[src/rtl/cpu_pkg.sv]
// Shared definitions for the 8-bit CPU: opcodes, T-state encoding and the
// datapath control word driven by the microcode sequencer.
package cpu_pkg;

    typedef enum logic [3:0] {
        OP_NOP = 4'd0,
        OP_LDA = 4'd1,
        OP_ADD = 4'd2,
        OP_SUB = 4'd3,
        OP_STA = 4'd4,
        OP_LDI = 4'd5,
        OP_JMP = 4'd6,
        OP_JC  = 4'd7,
        OP_JZ  = 4'd8,
        OP_OUT = 4'd14,
        OP_HLT = 4'd15
    } opcode_t;

    typedef logic [2:0] step_t;

    localparam step_t T0 = 3'd0;
    localparam step_t T1 = 3'd1;
    localparam step_t T2 = 3'd2;
    localparam step_t T3 = 3'd3;
    localparam step_t T4 = 3'd4;

    typedef struct packed {
        logic hlt;
        logic mi;
        logic ri;
        logic ro;
        logic io;
        logic ii;
        logic ai;
        logic ao;
        logic eo;
        logic su;
        logic bi;
        logic oi;
        logic ce;
        logic co;
        logic j;
        logic fi;
    } ctrl_word_t;

    localparam ctrl_word_t FETCH0    = '{co: 1'b1, mi: 1'b1, default: 1'b0};
    localparam ctrl_word_t FETCH1    = '{ro: 1'b1, ii: 1'b1, ce: 1'b1, default: 1'b0};
    localparam ctrl_word_t HALT_WORD = '{hlt: 1'b1, default: 1'b0};

    // Opcodes that continue past the shared fetch; everything else ends at T1.
    function automatic logic has_execute(input logic [3:0] op);
        return op inside {OP_LDA, OP_ADD, OP_SUB, OP_STA, OP_LDI,
                          OP_JMP, OP_JC, OP_JZ, OP_OUT, OP_HLT};
    endfunction

endpackage

[src/rtl/microcode_rom.sv]
// Combinational microcode: (opcode, T-state, flags) -> control word and the
// last-step marker that returns the sequencer to T0.
module microcode_rom
    import cpu_pkg::*;
(
    input  logic [3:0]  i_opcode,
    input  logic [2:0]  i_step,
    input  logic        i_carry,
    input  logic        i_zero,
    output ctrl_word_t  o_ctrl,
    output logic        o_last
);

    always_comb begin
        o_ctrl = '0;
        o_last = 1'b0;
        case (i_step)
            T0: o_ctrl = FETCH0;
            T1: begin
                o_ctrl = FETCH1;
                o_last = !has_execute(i_opcode);
            end
            T2: begin
                case (i_opcode)
                    OP_LDA, OP_ADD, OP_SUB, OP_STA: begin
                        o_ctrl.io = 1'b1;
                        o_ctrl.mi = 1'b1;
                    end
                    OP_LDI: begin
                        o_ctrl.io = 1'b1;
                        o_ctrl.ai = 1'b1;
                        o_last    = 1'b1;
                    end
                    OP_JMP: begin
                        o_ctrl.io = 1'b1;
                        o_ctrl.j  = 1'b1;
                        o_last    = 1'b1;
                    end
                    OP_JC: begin
                        o_ctrl.io = 1'b1;
                        o_ctrl.j  = i_carry;
                        o_last    = 1'b1;
                    end
                    OP_JZ: begin
                        o_ctrl.io = 1'b1;
                        o_ctrl.j  = i_zero;
                        o_last    = 1'b1;
                    end
                    OP_OUT: begin
                        o_ctrl.ao = 1'b1;
                        o_ctrl.oi = 1'b1;
                        o_last    = 1'b1;
                    end
                    // No last bit: the top freezes the counter on hlt instead.
                    OP_HLT: o_ctrl.hlt = 1'b1;
                    default: o_last = 1'b1;
                endcase
            end
            T3: begin
                case (i_opcode)
                    OP_LDA: begin
                        o_ctrl.ro = 1'b1;
                        o_ctrl.ai = 1'b1;
                        o_last    = 1'b1;
                    end
                    OP_ADD, OP_SUB: begin
                        o_ctrl.ro = 1'b1;
                        o_ctrl.bi = 1'b1;
                    end
                    OP_STA: begin
                        o_ctrl.ao = 1'b1;
                        o_ctrl.ri = 1'b1;
                        o_last    = 1'b1;
                    end
                    default: o_last = 1'b1;
                endcase
            end
            T4: begin
                o_last = 1'b1;
                if (i_opcode == OP_ADD || i_opcode == OP_SUB) begin
                    o_ctrl.eo = 1'b1;
                    o_ctrl.ai = 1'b1;
                    o_ctrl.fi = 1'b1;
                    o_ctrl.su = (i_opcode == OP_SUB);
                end
            end
            default: o_last = 1'b1;
        endcase
    end

endmodule

[src/rtl/control_unit.sv]
// Microcode sequencer top: T-state counter, halted flag and reset gating
// around the combinational microcode ROM.
module control_unit
    import cpu_pkg::*;
(
    input  logic       clk,
    input  logic       rst,
    input  logic [3:0] opcode,
    input  logic       carry,
    input  logic       zero,
    output logic [2:0] step,
    output logic       hlt,
    output logic       mi,
    output logic       ri,
    output logic       ro,
    output logic       io,
    output logic       ii,
    output logic       ai,
    output logic       ao,
    output logic       eo,
    output logic       su,
    output logic       bi,
    output logic       oi,
    output logic       ce,
    output logic       co,
    output logic       j,
    output logic       fi
);

    step_t      r_step;
    logic       r_halted;
    ctrl_word_t w_rom_ctrl;
    logic       w_last;
    ctrl_word_t w_ctrl;

    microcode_rom u_rom (
        .i_opcode (opcode),
        .i_step   (r_step),
        .i_carry  (carry),
        .i_zero   (zero),
        .o_ctrl   (w_rom_ctrl),
        .o_last   (w_last)
    );

    always_ff @(posedge clk) begin
        if (rst) begin
            r_step   <= T0;
            r_halted <= 1'b0;
        end else if (r_halted) begin
            r_step   <= r_step;
        end else if (w_rom_ctrl.hlt) begin
            // Counter stays at T2 for the whole halt.
            r_halted <= 1'b1;
        end else if (w_last) begin
            r_step   <= T0;
        end else begin
            r_step   <= r_step + 3'd1;
        end
    end

    always_comb begin
        w_ctrl = w_rom_ctrl;
        if (rst) begin
            w_ctrl = '0;
        end else if (r_halted) begin
            w_ctrl = HALT_WORD;
        end
    end

    assign step = r_step;
    assign hlt  = w_ctrl.hlt;
    assign mi   = w_ctrl.mi;
    assign ri   = w_ctrl.ri;
    assign ro   = w_ctrl.ro;
    assign io   = w_ctrl.io;
    assign ii   = w_ctrl.ii;
    assign ai   = w_ctrl.ai;
    assign ao   = w_ctrl.ao;
    assign eo   = w_ctrl.eo;
    assign su   = w_ctrl.su;
    assign bi   = w_ctrl.bi;
    assign oi   = w_ctrl.oi;
    assign ce   = w_ctrl.ce;
    assign co   = w_ctrl.co;
    assign j    = w_ctrl.j;
    assign fi   = w_ctrl.fi;

endmodule

[config.mk]
export PLATFORM = ihp-sg13g2
export DESIGN_NAME = control_unit
export DESIGN_NICKNAME = d
export VERILOG_FILES = /design/src/rtl/cpu_pkg.sv /design/src/rtl/microcode_rom.sv /design/src/rtl/control_unit.sv
export SDC_FILE = /design/constraint.sdc
export NUM_CORES = 1
export LEC_CHECK = 0
export ABC_AREA = 1
export BUFFER_PORTS_ARGS = -buffer_cell sg13g2_buf_2
export CORE_AREA = 18 18 81 84
export DETAILED_ROUTE_END_ITERATION = 7
export DIE_AREA = 0 0 99 102
export SLEW_MARGIN = 10
export SYNTH_ARGS = -nofsm -noshare
export SYNTH_HDL_FRONTEND = slang
export SYNTH_SLANG_ARGS = --single-unit
export TNS_END_PERCENT = 30
[constraint.sdc]
create_clock -name clk -period 1.3 [get_ports clk]
set_input_delay 0 -clock clk [delete_from_list [all_inputs] [get_ports clk]]
set_output_delay 0 -clock clk [all_outputs]
set_load 0.01 [all_outputs]
# After elaboration in Yosys (flattened, before gate mapping)
# Cells that the tools add are included.
dict set report classes {
  add_sub_neg 1
  muxes 32
  bitwise 2
  n_reduce_logical 10
  eq_ne 14
}
# operator n
set op_table {}
lappend op_table {{two-way mux 16 bit} 2}
lappend op_table {{two-way mux 1 bit} 20}
lappend op_table {{equality test 4 x 3 -> 1 bit, second input constant} 4}
lappend op_table {{equality test 4 bit, second input constant} 3}
lappend op_table {{case mux 2 bit (2 select lines)} 3}
lappend op_table {{nonzero test 10 bit} 1}
lappend op_table {{equality test 4 x 2 -> 1 bit, second input constant} 2}
lappend op_table {{OR reduction 8 bit} 1}
lappend op_table {{equality test 3 x 2 -> 1 bit, second input constant} 2}
lappend op_table {{case mux 1 bit (3 select lines)} 2}
lappend op_table {{OR reduction 5 bit} 1}
lappend op_table {{equality test 4 x 1 -> 1 bit, second input constant} 1}
lappend op_table {{two-way mux 2 bit} 2}
lappend op_table {{case mux 1 bit (4 select lines)} 1}
lappend op_table {{OR reduction 4 bit} 1}
lappend op_table {{adder 3 x 1 -> 3 bit, second input constant} 1}
lappend op_table {{equality test 3 x 1 -> 1 bit, second input constant} 1}
lappend op_table {{equality test 3 bit, second input constant} 1}
lappend op_table {{zero test 3 bit} 1}
lappend op_table {{two-way mux 3 bit} 1}
lappend op_table {{OR reduction 3 bit} 1}
lappend op_table {{NOT 1 bit} 2}
lappend op_table {{case mux 1 bit (2 select lines)} 1}
lappend op_table {{AND reduction 2 bit} 1}
lappend op_table {{other kinds (3)} 3}
dict set report word_totals {
  in_bits 8
  out_inout_bits 19
  register_bits 4
}

# Depth between registers and ports, before layout
# Gate-level depths: netlist (run 1).
dict set report logic_depth {
  depth_word 6
  depth_mapped 9
}

# By module
# From an unflattened synthesis (run 1), not the netlist that was laid out.
dict set report hier_totals {
  cells_unflattened 102
  hier_area_um2 1086.8
}
# module area_each_um2 seq_area_each_um2 cells_per_inst n_inst
set modules_own_cells {}
lappend modules_own_cells {control_unit 595.1 196.0 44 1}
lappend modules_own_cells {microcode_rom 491.7 0.0 58 1}

# Least setup slack after synthesis (run 1)
# No wires, ideal clock.
dict set report synth_path {
  kind {register to register}
  from {reg r_step[0], in the netlist step[0]}
  to {reg r_step[0], in the netlist step[0]}
  t_arrival_ns 0.740
  stages_incl_launch_ff 9
  setup_time_ns 0.119
  setup_slack_ns 0.441
  n_path_buf 0
  t_required_ns 1.181
  path_cell_list {dfrbpq_1 -> nand2b_2 -> nor2_2 -> nand2_2 -> nand2_2 -> inv_2 -> nor2_2 -> nand2_1 -> nand3_1}
}
dict set report synth_via {
  elab_chain_cells 4
  word_cells_on_any_way 10
  cone_classes {add/sub (1); eq/ne (3); mux (3); bitwise (1); reduce/logical (2)}
}
# item line_no
set synth_rtl {}
lappend synth_rtl {{start: declaration} control_unit.sv:30} ;# step_t r_step;
lappend synth_rtl {{start signal: assignment} control_unit.sv:50} ;# r_step <= r_step;
lappend synth_rtl {{start signal: assignment} control_unit.sv:57} ;# r_step <= r_step + 3'd1;
lappend synth_rtl {{equality test 3 x 2 -> 1 bit / zero test 3 bit (equally long branches)} microcode_rom.sv:17} ;# case (i_step)
lappend synth_rtl {{case mux 2 bit (2 select lines)} microcode_rom.sv:17}
lappend synth_rtl {{NOT 1 bit (no source line)} n/a}
lappend synth_rtl {{AND reduction 2 bit (no source line)} n/a}
# Parallel ways exist; a longest one is shown, timed or not.
# A chain may end at the register's enable or synchronous reset.

# Worst setup path after layout (run 1)
dict set report layout_path {
  from {reg r_halted}
  to {out su}
}
dict set report layout_via {
  elab_chain_cells 2
}
# item line_no
set layout_rtl {}
lappend layout_rtl {{start: declaration} control_unit.sv:31} ;# logic r_halted;
lappend layout_rtl {{start signal: assignment} control_unit.sv:48} ;# r_halted <= 1'b0;
lappend layout_rtl {{start signal: assignment} control_unit.sv:53} ;# r_halted <= 1'b1;
lappend layout_rtl {{two-way mux 16 bit} control_unit.sv:65} ;# end else if (r_halted) begin
lappend layout_rtl {{two-way mux 16 bit} control_unit.sv:63} ;# if (rst) begin
lappend layout_rtl {{end: declaration} control_unit.sv:21} ;# output logic su,
# No other way between the ends.

==> results of run 1 <==
-- area by class of cell --
class,instances,area [um2]
multi-input cells,60,543
tie cells,4,29.0
repair buffers,26,236
fillers,310,2890
flip-flops and latches,4,196
inverters,16,92.5
clock buffers,3,27.2
-- worst max-delay path, cell delays in order, from the launching register on --
cell	delay (ps)
dfrbpq_1	190
nor2_2	100
inv_1	80
nor3_1	100
inv_1	70
nor3_2	120
inv_1	70
nor2_1	60
buf_2	90
-- worst max-delay path by stage --
stage / cells past startpoint / to / slack, ps
detailed placement: 8 / step[1]$_SDFFE_PP0P_ / 390
CTS: 8 / mi / 270
global route: 8 / su / 150
global placement: 8 / step[1]$_SDFFE_PP0P_ / 430
finish: 8 / su / 280
floorplan: 8 / step[0]$_SDFFE_PP0P_ / 440
-- cell usage in the layout (no fill, tap or decap), drive strengths merged --
master,n
o21ai,3
inv,16
dfrbpq,4
and3,1
nor2b,1
a21oi,5
a21o,1
tiehi,4
nor2,17
nand3,9
nand2,15
nand3b,1
nand2b,3
nor3,4
buf,29
-- power by group through the flow --
stage	clock network, uW	logic, uW	registers, uW
after global placement	0	127	196
after global routing	82.4	144	197
after detailed placement	0	130	197
after floorplan	0	73.7	196
after CTS	75.5	131	195
final	74.2	130	195
-- layer usage --
layer,vias to the layer above,part of all wire (%)
Metal1,315,-
Metal2,237,58
Metal3,4,41
Metal4,0,0.66
Metal5,-,0
-- sequential cells by signal, summed over array words and instances (netlist names) --
signal / count
r_halted: 1
step: 3
-- logic make-up (layout without fill, tap and decap cells) --
| group | count (synthesis) | after routing | share of synthesized area, % |
|---|---|---|---|
| and+or+nand+nor | 51 | 51 | 53.6 |
| buffers and inverters | 18 | 45 | 12.6 |
| AOI/OAI and AO/OA | 9 | 9 | 10.0 |
| DFF | 4 | 4 | 23.0 |
| other | 1 | 4 | 0.851 |
-- per-stage QoR --
stage | hold WS (ps) | util [%]
after CTS | 29.4 | 28.0
after floorplan | 33.0 | -
final | 32.9 | 28.0
after detailed placement | 170 | 27.3
after global placement | 169 | 27.3
after global routing | 38.4 | 28.0
==> reports/metrics.csv, run 1 <==
metric,value,unit
rsz0062_at_grt,false,
hold_path.startpoint,rst,
p_total,399,uW
synth_area,853,um2
clock-root-buffer,buf_2,
switchingPower,117,uW
power_density,356,mW/mm2
cts_tree,done,
insertion_delay,130,ps
grt_pass1_wl,3770,um
timing.rr.end,step[1]$_SDFFE_PP0P_,
cts_hold_buf,0,
cp-start-kind,flop,
grt_usage,3.40,%
fin_nets,123,
synthTopCellsByCount,"inv_1, nand2_1, nor2_1, nand3_1",
die_w,99,um
synthCells,83,
hold_class,primary input to flop,
syn2layout_area_growth,31.7,%
startpoint,r_halted$_SDFF_PP0_,
clock-skew-final,1.54,ps
ys.flop_type,dfrbpq_1,
cts.path.max_buffers,2,
slew_headroom,93.3,%
holdPathStages,2,
whs_endpoint,step[2]$_SDFFE_PP0P_,
first_global_vias,607,
placedCellCount,110,
vias,556,
numCtsBuffers,3,
globalplace.congestion,0.521,
ir_drop,2690,uV
wl_metal3,929,um
power_frac_clock,18.6,%
crit_path_end_kind,output port,
internal_power,282,uW
fp-row-count,17,
finalWorstSetupSlack,276,ps
busiest_layer,Metal2,
hold_viol,0,
dpl_worst_slack,386,ps
viasPerCell,4.92,
grt_use_metal3,4.91,%
cts_max_level,1,
drv_fanout,0,
die_area,0.0101,mm2
syn_avg_cell_area,10.3,um2
metal4WireLength,15,um
gr-usage-metal2,9.12,%
first_iter_violations,51,
ant_nets,0,
netSwitchingFraction,29.4,%
slew_viol_final,0,
dpl.hpwl,2050,um
synth-seq-cells,4,
fmax,977,MHz
detail_route.wl_per_cell,20.0,um
use_metal4,0,%
die_h,102,um
setup_tns,0,ps
drive_gt1_share,37.2,%
tightest_slew,168,ps
postCtsSetupBuffers,0,
reg2reg_depth,8,
cap_violations,0,
tap_cells,0,
seq_power_share,48.9,%
routed_wl,2260,um
critical_path_arrival,1020,ps
finalNonFillerCells,113,
finalInstanceArea,0.00112,mm2
p_leak,0.179,uW
cts_sinks,4,
r2r-start,step[0]$_SDFFE_PP0P_,
cts_resized,0,
yosysUniqueCellTypes,20,
pin_count,27,
outcome,"finished, final reports clean",
metal2Wirelength,1310,um
ys_warn_count,1,
port_buffers,26,
rrSetupSlack,390,ps
synth_top_area_share,23.0,%
initial_core_util,21.3,%
post-route-min-period,1020,ps
antenna_cells,0,
combPwrFrac,32.6,%
critPathKind,flop to output port,
worstPathRequired,1300,ps
clk_pin_slew,30,ps
core,0.00401,mm2
drc,0,
placed_area,0.00110,mm2
drtPass1Iterations,4,
timing.final.crit_share,78.8,%
grt-ovfl-total,0,
ys_top_cells_by_area,"dfrbpq_1, nand2_1, nor2_1",
synth-seq-area-share,23.0,%
synth_top_area_cell,dfrbpq_1,
path_max_fanout,3,
grt_start_max_net_pins,9,
antenna_found_initial,0,
finalSetupViolations,0,
No activity file was read; power rests on OpenSTA's default activity.
==> run 2, diff against run 1 <==
==> constraint.sdc (replaced) <==
create_clock -name clk -period 0.85 [get_ports clk]
set_input_delay 0 -clock clk [delete_from_list [all_inputs] [get_ports clk]]
set_output_delay 0 -clock clk [all_outputs]
set_load 0.01 [all_outputs]
==> run 2 against run 1 <==
  * The flow now finishes with violations (negative setup slack)
  * Utilization is 4.7 points higher
  * Register-to-register slack worse by 420 ps
  * Sequential cell count stayed put
  * Power is 71% higher
  * Via count is 18% higher
  * Sequential share of layout area is 2.1 points lower
  * Global-route usage is 0.37 points higher
==> reports/metrics.csv, run 2 (synthesis gave the netlist of run 1 again) <==
metric,value,unit,change
fp-row-count,17,,unchanged
hold_viol,0,,unchanged
worstPathRequired,850,ps,-450 ps
placedCellCount,116,,+5.5%
crit_path_end_kind,output port,,
hold-worst-slack,23.2,ps,-9.78 ps
grt_start_max_net_pins,8,,-1
setup_tns,-553,ps,-553 ps
clock-skew-final,5.68,ps,+4.14 ps
globalplace.congestion,0.570,,+9.5%
core,0.00401,mm2,unchanged
tightest_slew,182,ps,+14.5 ps
cts.path.max_buffers,2,,unchanged
grt_pass1_wl,4100,um,+8.8%
cts_max_level,1,,unchanged
port_buffers,26,,unchanged
antenna_found_initial,0,,unchanged
drv_fanout,0,,unchanged
final_common_cell,buf_2,,
post-route-min-period,937,ps,
finalInstanceArea,0.00131,mm2,+17%
drtPass1Iterations,4,,unchanged
cts_sinks,4,,unchanged
outcome,"complete, but fails checks",,
syn2layout_area_growth,53.6,%,
violations,negative setup slack,,
largest_reg_flops,3,,unchanged
drive_gt1_share,44.4,%,+7.2 points
routed_wl,2620,um,+16%
most-common-layout-cells,"buf_2, buf_1, nand2_1",,
viasPerCell,4.92,,about the same
detail_route.wl_per_cell,19.7,um,-1.5%
die_h,102,um,unchanged
clk_pin_slew,30,ps,about the same
finalWorstSetupSlack,-87.3,ps,-363 ps
cp-start-kind,flop,,
die_area,0.0101,mm2,unchanged
rsz0062_at_grt,true,,
grt-ovfl-total,0,,unchanged
critPathKind,flop to output port,,
slew_viol_final,0,,unchanged
numCtsBuffers,3,,unchanged
grt_usage,3.77,%,+0.37 points
timing.final.crit_share,110,%,
finalSetupViolations,12,,+12
die_w,99,um,unchanged
drc,0,,unchanged
finalNonFillerCells,133,,+18%
vias,655,,+18%
power_density,521,mW/mm2,+46%
first_iter_violations,71,,+39%
cap_violations,0,,unchanged
cts_tree,done,,
final_core_util,32.7,%,+4.7 points
ant_nets,0,,unchanged
fill_cells,293,,-5.5%
tap_cells,0,,unchanged
fin_nets,142,,+15%
critical_path_arrival,940,ps,-80 ps
initial_core_util,21.3,%,unchanged
antenna_cells,0,,unchanged
first_global_vias,638,,+5.1%
clock-root-buffer,buf_2,,
insertion_delay,140,ps,about the same
hold_class,primary input to flop,,
dpl.hpwl,2150,um,+5.1%
ir_drop,5040,uV,+88%
path_max_fanout,4,,+1
p_leak,0.171,uW,-4.5%
slew_headroom,92.7,%,-0.58 points
placed_area,0.00114,mm2,+4.1%
fmax,1070,MHz,
pin_count,27,,unchanged
-- run 2: layout make-up --
| type | count | area (um2) | share of cell area (%) |
|---|---|---|---|
| Multi-Input combinational cell | 60 | 561 | 42.8 |
| Timing Repair Buffer | 45 | 385 | 29.4 |
| Sequential cell | 4 | 201 | 15.4 |
| Inverter | 16 | 99.8 | 7.62 |
| Clock buffer | 4 | 34.5 | 2.63 |
| Tie cell | 4 | 29.0 | 2.22 |
-- run 2: worst paths after layout --
path,slack (ps),startpoint,to,cells after the start
hold / removal,20,rst,r_halted$_SDFF_PP0_,2
hold reg to reg,390,r_halted$_SDFF_PP0_,step[2]$_SDFFE_PP0P_,3
setup / recovery,-90,step[2]$_SDFFE_PP0P_,bi,6
setup reg to reg,-30,r_halted$_SDFF_PP0_,step[0]$_SDFFE_PP0P_,8
-- run 2: metrics by stage --
step	setup slack, ps	power, uW
floorplan	26.7	416
global placement	6.69	506
detailed placement	-24.3	511
CTS	-67.8	670
global route	-168	729
finish	-87.3	682
-- run 2: layer usage --
layer	vias up	global-route usage, %	routed length [um]
Metal1	354	-	-
Metal2	282	10.4	1590
Metal3	19	5.17	967
Metal4	0	0	65
Metal5	-	0	0
-- run 2: timing repair --
action	CTS	global route
pin swaps	5	4
hold buffers	0	0
endpoints found under the hold margin	0	0
endpoints found under the setup margin	15	18
setup buffers	10	3
gates resized for setup	9	4
-- run 2: power breakdown --
| part | switching, uW | total (uW) | internal (uW) |
|---|---|---|---|
| Combinational | 144 | 258 | 114 |
| Clock | 49.0 | 131 | 82.0 |
| Sequential | 8.89 | 293 | 284 |
| Total | 202 | 682 | 480 |
-- run 2: worst max-delay path: stages, from the launching register on --
cell	delay, ps
dfrbpq_1	220
nor2_2	80
nand3_1	150
buf_2	120
buf_1	70
nor2_1	50
buf_2	100
==> run 3, diff against run 2 <==
--- a/config.mk
+++ b/config.mk
@@ -8,8 +8,10 @@
 export ABC_AREA = 1
 export BUFFER_PORTS_ARGS = -buffer_cell sg13g2_buf_2
 export CORE_AREA = 18 18 81 84
+export CTS_BUF_LIST = sg13g2_buf_16
 export DETAILED_ROUTE_END_ITERATION = 7
 export DIE_AREA = 0 0 99 102
+export SKIP_CTS_REPAIR_TIMING = 1
 export SLEW_MARGIN = 10
 export SYNTH_ARGS = -nofsm -noshare
 export SYNTH_HDL_FRONTEND = slang
==> constraint.sdc (replaced) <==
create_clock -name clk -period 1.1 [get_ports clk]
set_input_delay 0 -clock clk [delete_from_list [all_inputs] [get_ports clk]]
set_output_delay 0 -clock clk [all_outputs]
set_load 0.01 [all_outputs]
==> run 3 against run 2 <==
  * The flow now finishes without violations
  * Cell area down 5.3%
  * Die area unchanged
  * Worst hold slack better by 30 ps
  * Via count down 13%
  * Setup slack better by 170 ps
  * Register-to-register slack better by 210 ps
  * Count of clock-buffer cells in the layout down 1
  * Cell count down 14%
  * Clock skew down 5.6 ps
  * Critical endpoint is now mi
==> reports/metrics.csv, run 3 (synthesis gave the netlist of run 1 again) <==
metric,value,unit,change
drtPass1Iterations,4,,unchanged
fp-row-count,17,,unchanged
cp_slowest_cell,dfrbpq_1,,
path_max_fanout,8,,+4
post-route-min-period,1010,ps,
critPathKind,flop to output port,,
drv_fanout,0,,unchanged
viasPerCell,5.03,,+2.1%
largest_reg_flops,3,,unchanged
fin_nets,124,,-13%
tap_cells,0,,unchanged
die_area,0.0101,mm2,unchanged
rsz0062_at_grt,false,,
vias,573,,-13%
outcome,"finished, final reports clean",,
power_density,691,mW/mm2,+33%
crit_path_end_kind,output port,,
clk_pin_slew,20,ps,about the same
critical_path_arrival,1010,ps,+70 ps
fmax,987,MHz,
cap_violations,0,,unchanged
hold_viol,0,,unchanged
finalNonFillerCells,114,,-14%
initial_core_util,21.3,%,unchanged
port_buffers,26,,unchanged
clock-skew-final,0.0455,ps,-5.64 ps
insertion_delay,120,ps,-20 ps
ir_drop,5570,uV,+10%
finalWorstSetupSlack,87.2,ps,+175 ps
finalSetupViolations,0,,-12
grt-ovfl-total,0,,unchanged
syn2layout_area_growth,45.5,%,
grt_pass1_wl,3850,um,-6.0%
p_leak,0.175,uW,+2.3%
slew_headroom,93.1,%,+0.40 points
antenna_cells,0,,unchanged
fill_cells,305,,+4.1%
first_global_vias,609,,-4.5%
slowest_delay,230,ps,about the same
p_total,858,uW,+26%
critPathMostFrequentCell,nor2_2,,
cp_top_family,simple AND/OR/NAND/NOR gates,,
clock-root-buffer,buf_16,,
pin_count,27,,unchanged
numCtsBuffers,3,,unchanged
drive_gt1_share,37.7,%,-6.6 points
detail_route.wl_per_cell,21.1,um,+7.0%
crit_buf_inv,3,,unchanged
setup_tns,0,ps,+553 ps
timing.final.crit_share,92.1,%,
die_w,99,um,unchanged
cts.path.max_buffers,2,,unchanged
worstPathRequired,1100,ps,+250 ps
hold_class,primary input to flop,,
routed_wl,2400,um,-8.3%
dpl.hpwl,2050,um,-4.7%
placedCellCount,110,,-5.2%
cts_sinks,4,,unchanged
grt_usage,3.63,%,-0.14 points
cts_tree,done,,
first_iter_violations,55,,-23%
final_common_cell,buf_2,,
slew_viol_final,0,,unchanged
drc,0,,unchanged
cts_max_level,1,,unchanged
die_h,102,um,unchanged
dpl_worst_slack,189,ps,+213 ps
most-common-layout-cells,"buf_2, nand2_1, inv_1, nor2_1, nand3_1",,
tightest_slew,172,ps,-10.1 ps
grt_start_max_net_pins,9,,+1
cp-start-kind,flop,,
globalplace.congestion,0.521,,-8.7%
ant_nets,0,,unchanged
antenna_found_initial,0,,unchanged
hold-worst-slack,53.2,ps,+30.1 ps
core,0.00401,mm2,unchanged
worstPathCellList,nand2b_2 > nor2_2 > inv_1 > nor2_2 > inv_2 > a21o_1 > nand2_1 > buf_2,,
-- run 3: cell types whose count changed in the layout (fill, tap and decap cells not counted) --
cell | before | now
nor3_1 | 1 | 2
inv_1 | 9 | 12
buf_2 | 35 | 26
dfrbpq_2 | 3 | 0
nor3_2 | 3 | 2
dfrbpq_1 | 1 | 4
nor2_1 | 9 | 12
buf_1 | 14 | 1
nor2_2 | 8 | 5
buf_16 | 0 | 3
inv_2 | 7 | 4
-- run 3: final timing paths --
kind / startpoint / cells past startpoint / slack (ps) / end
hold / removal: rst / 2 / 50 / step[2]$_SDFFE_PP0P_
setup reg to reg: step[0]$_SDFFE_PP0P_ / 8 / 180 / step[1]$_SDFFE_PP0P_
setup / recovery: step[0]$_SDFFE_PP0P_ / 8 / 90 / mi
hold reg to reg: r_halted$_SDFF_PP0_ / 2 / 320 / step[2]$_SDFFE_PP0P_
-- run 3: report_power, final --
| part | switching [uW] | total (uW) | internal (uW) |
|---|---|---|---|
| clock network | 75.8 | 471 | 395 |
| logic | 91.4 | 155 | 63.7 |
| registers | 15.1 | 232 | 217 |
-- run 3: final cells by class --
type                            count  area [um2]  share of cell area (%)
Multi-Input combinational cell     60         543                    43.7
Timing Repair Buffer               27         243                    19.6
Sequential cell                     4         196                    15.8
Clock buffer                        3         136                    11.0
Inverter                           16        94.3                    7.60
Tie cell                            4        29.0                    2.34
-- run 3: per-layer routing --
metal / vias up / GRT usage (%) / wire (um)
Metal4: 0 / 0 / 43
Metal1: 316 / - / -
Metal3: 12 / 5.28 / 970
Metal2: 245 / 9.69 / 1390
Metal5: - / 0 / 0
-- run 3: metrics by stage --
stage | util, % | cell area, um2
after floorplan | - | 875
after global placement | 27.3 | 1100
after detailed placement | 27.3 | 1100
after CTS | 30.7 | 1230
after global routing | 31.0 | 1240
final | 31.0 | 1240
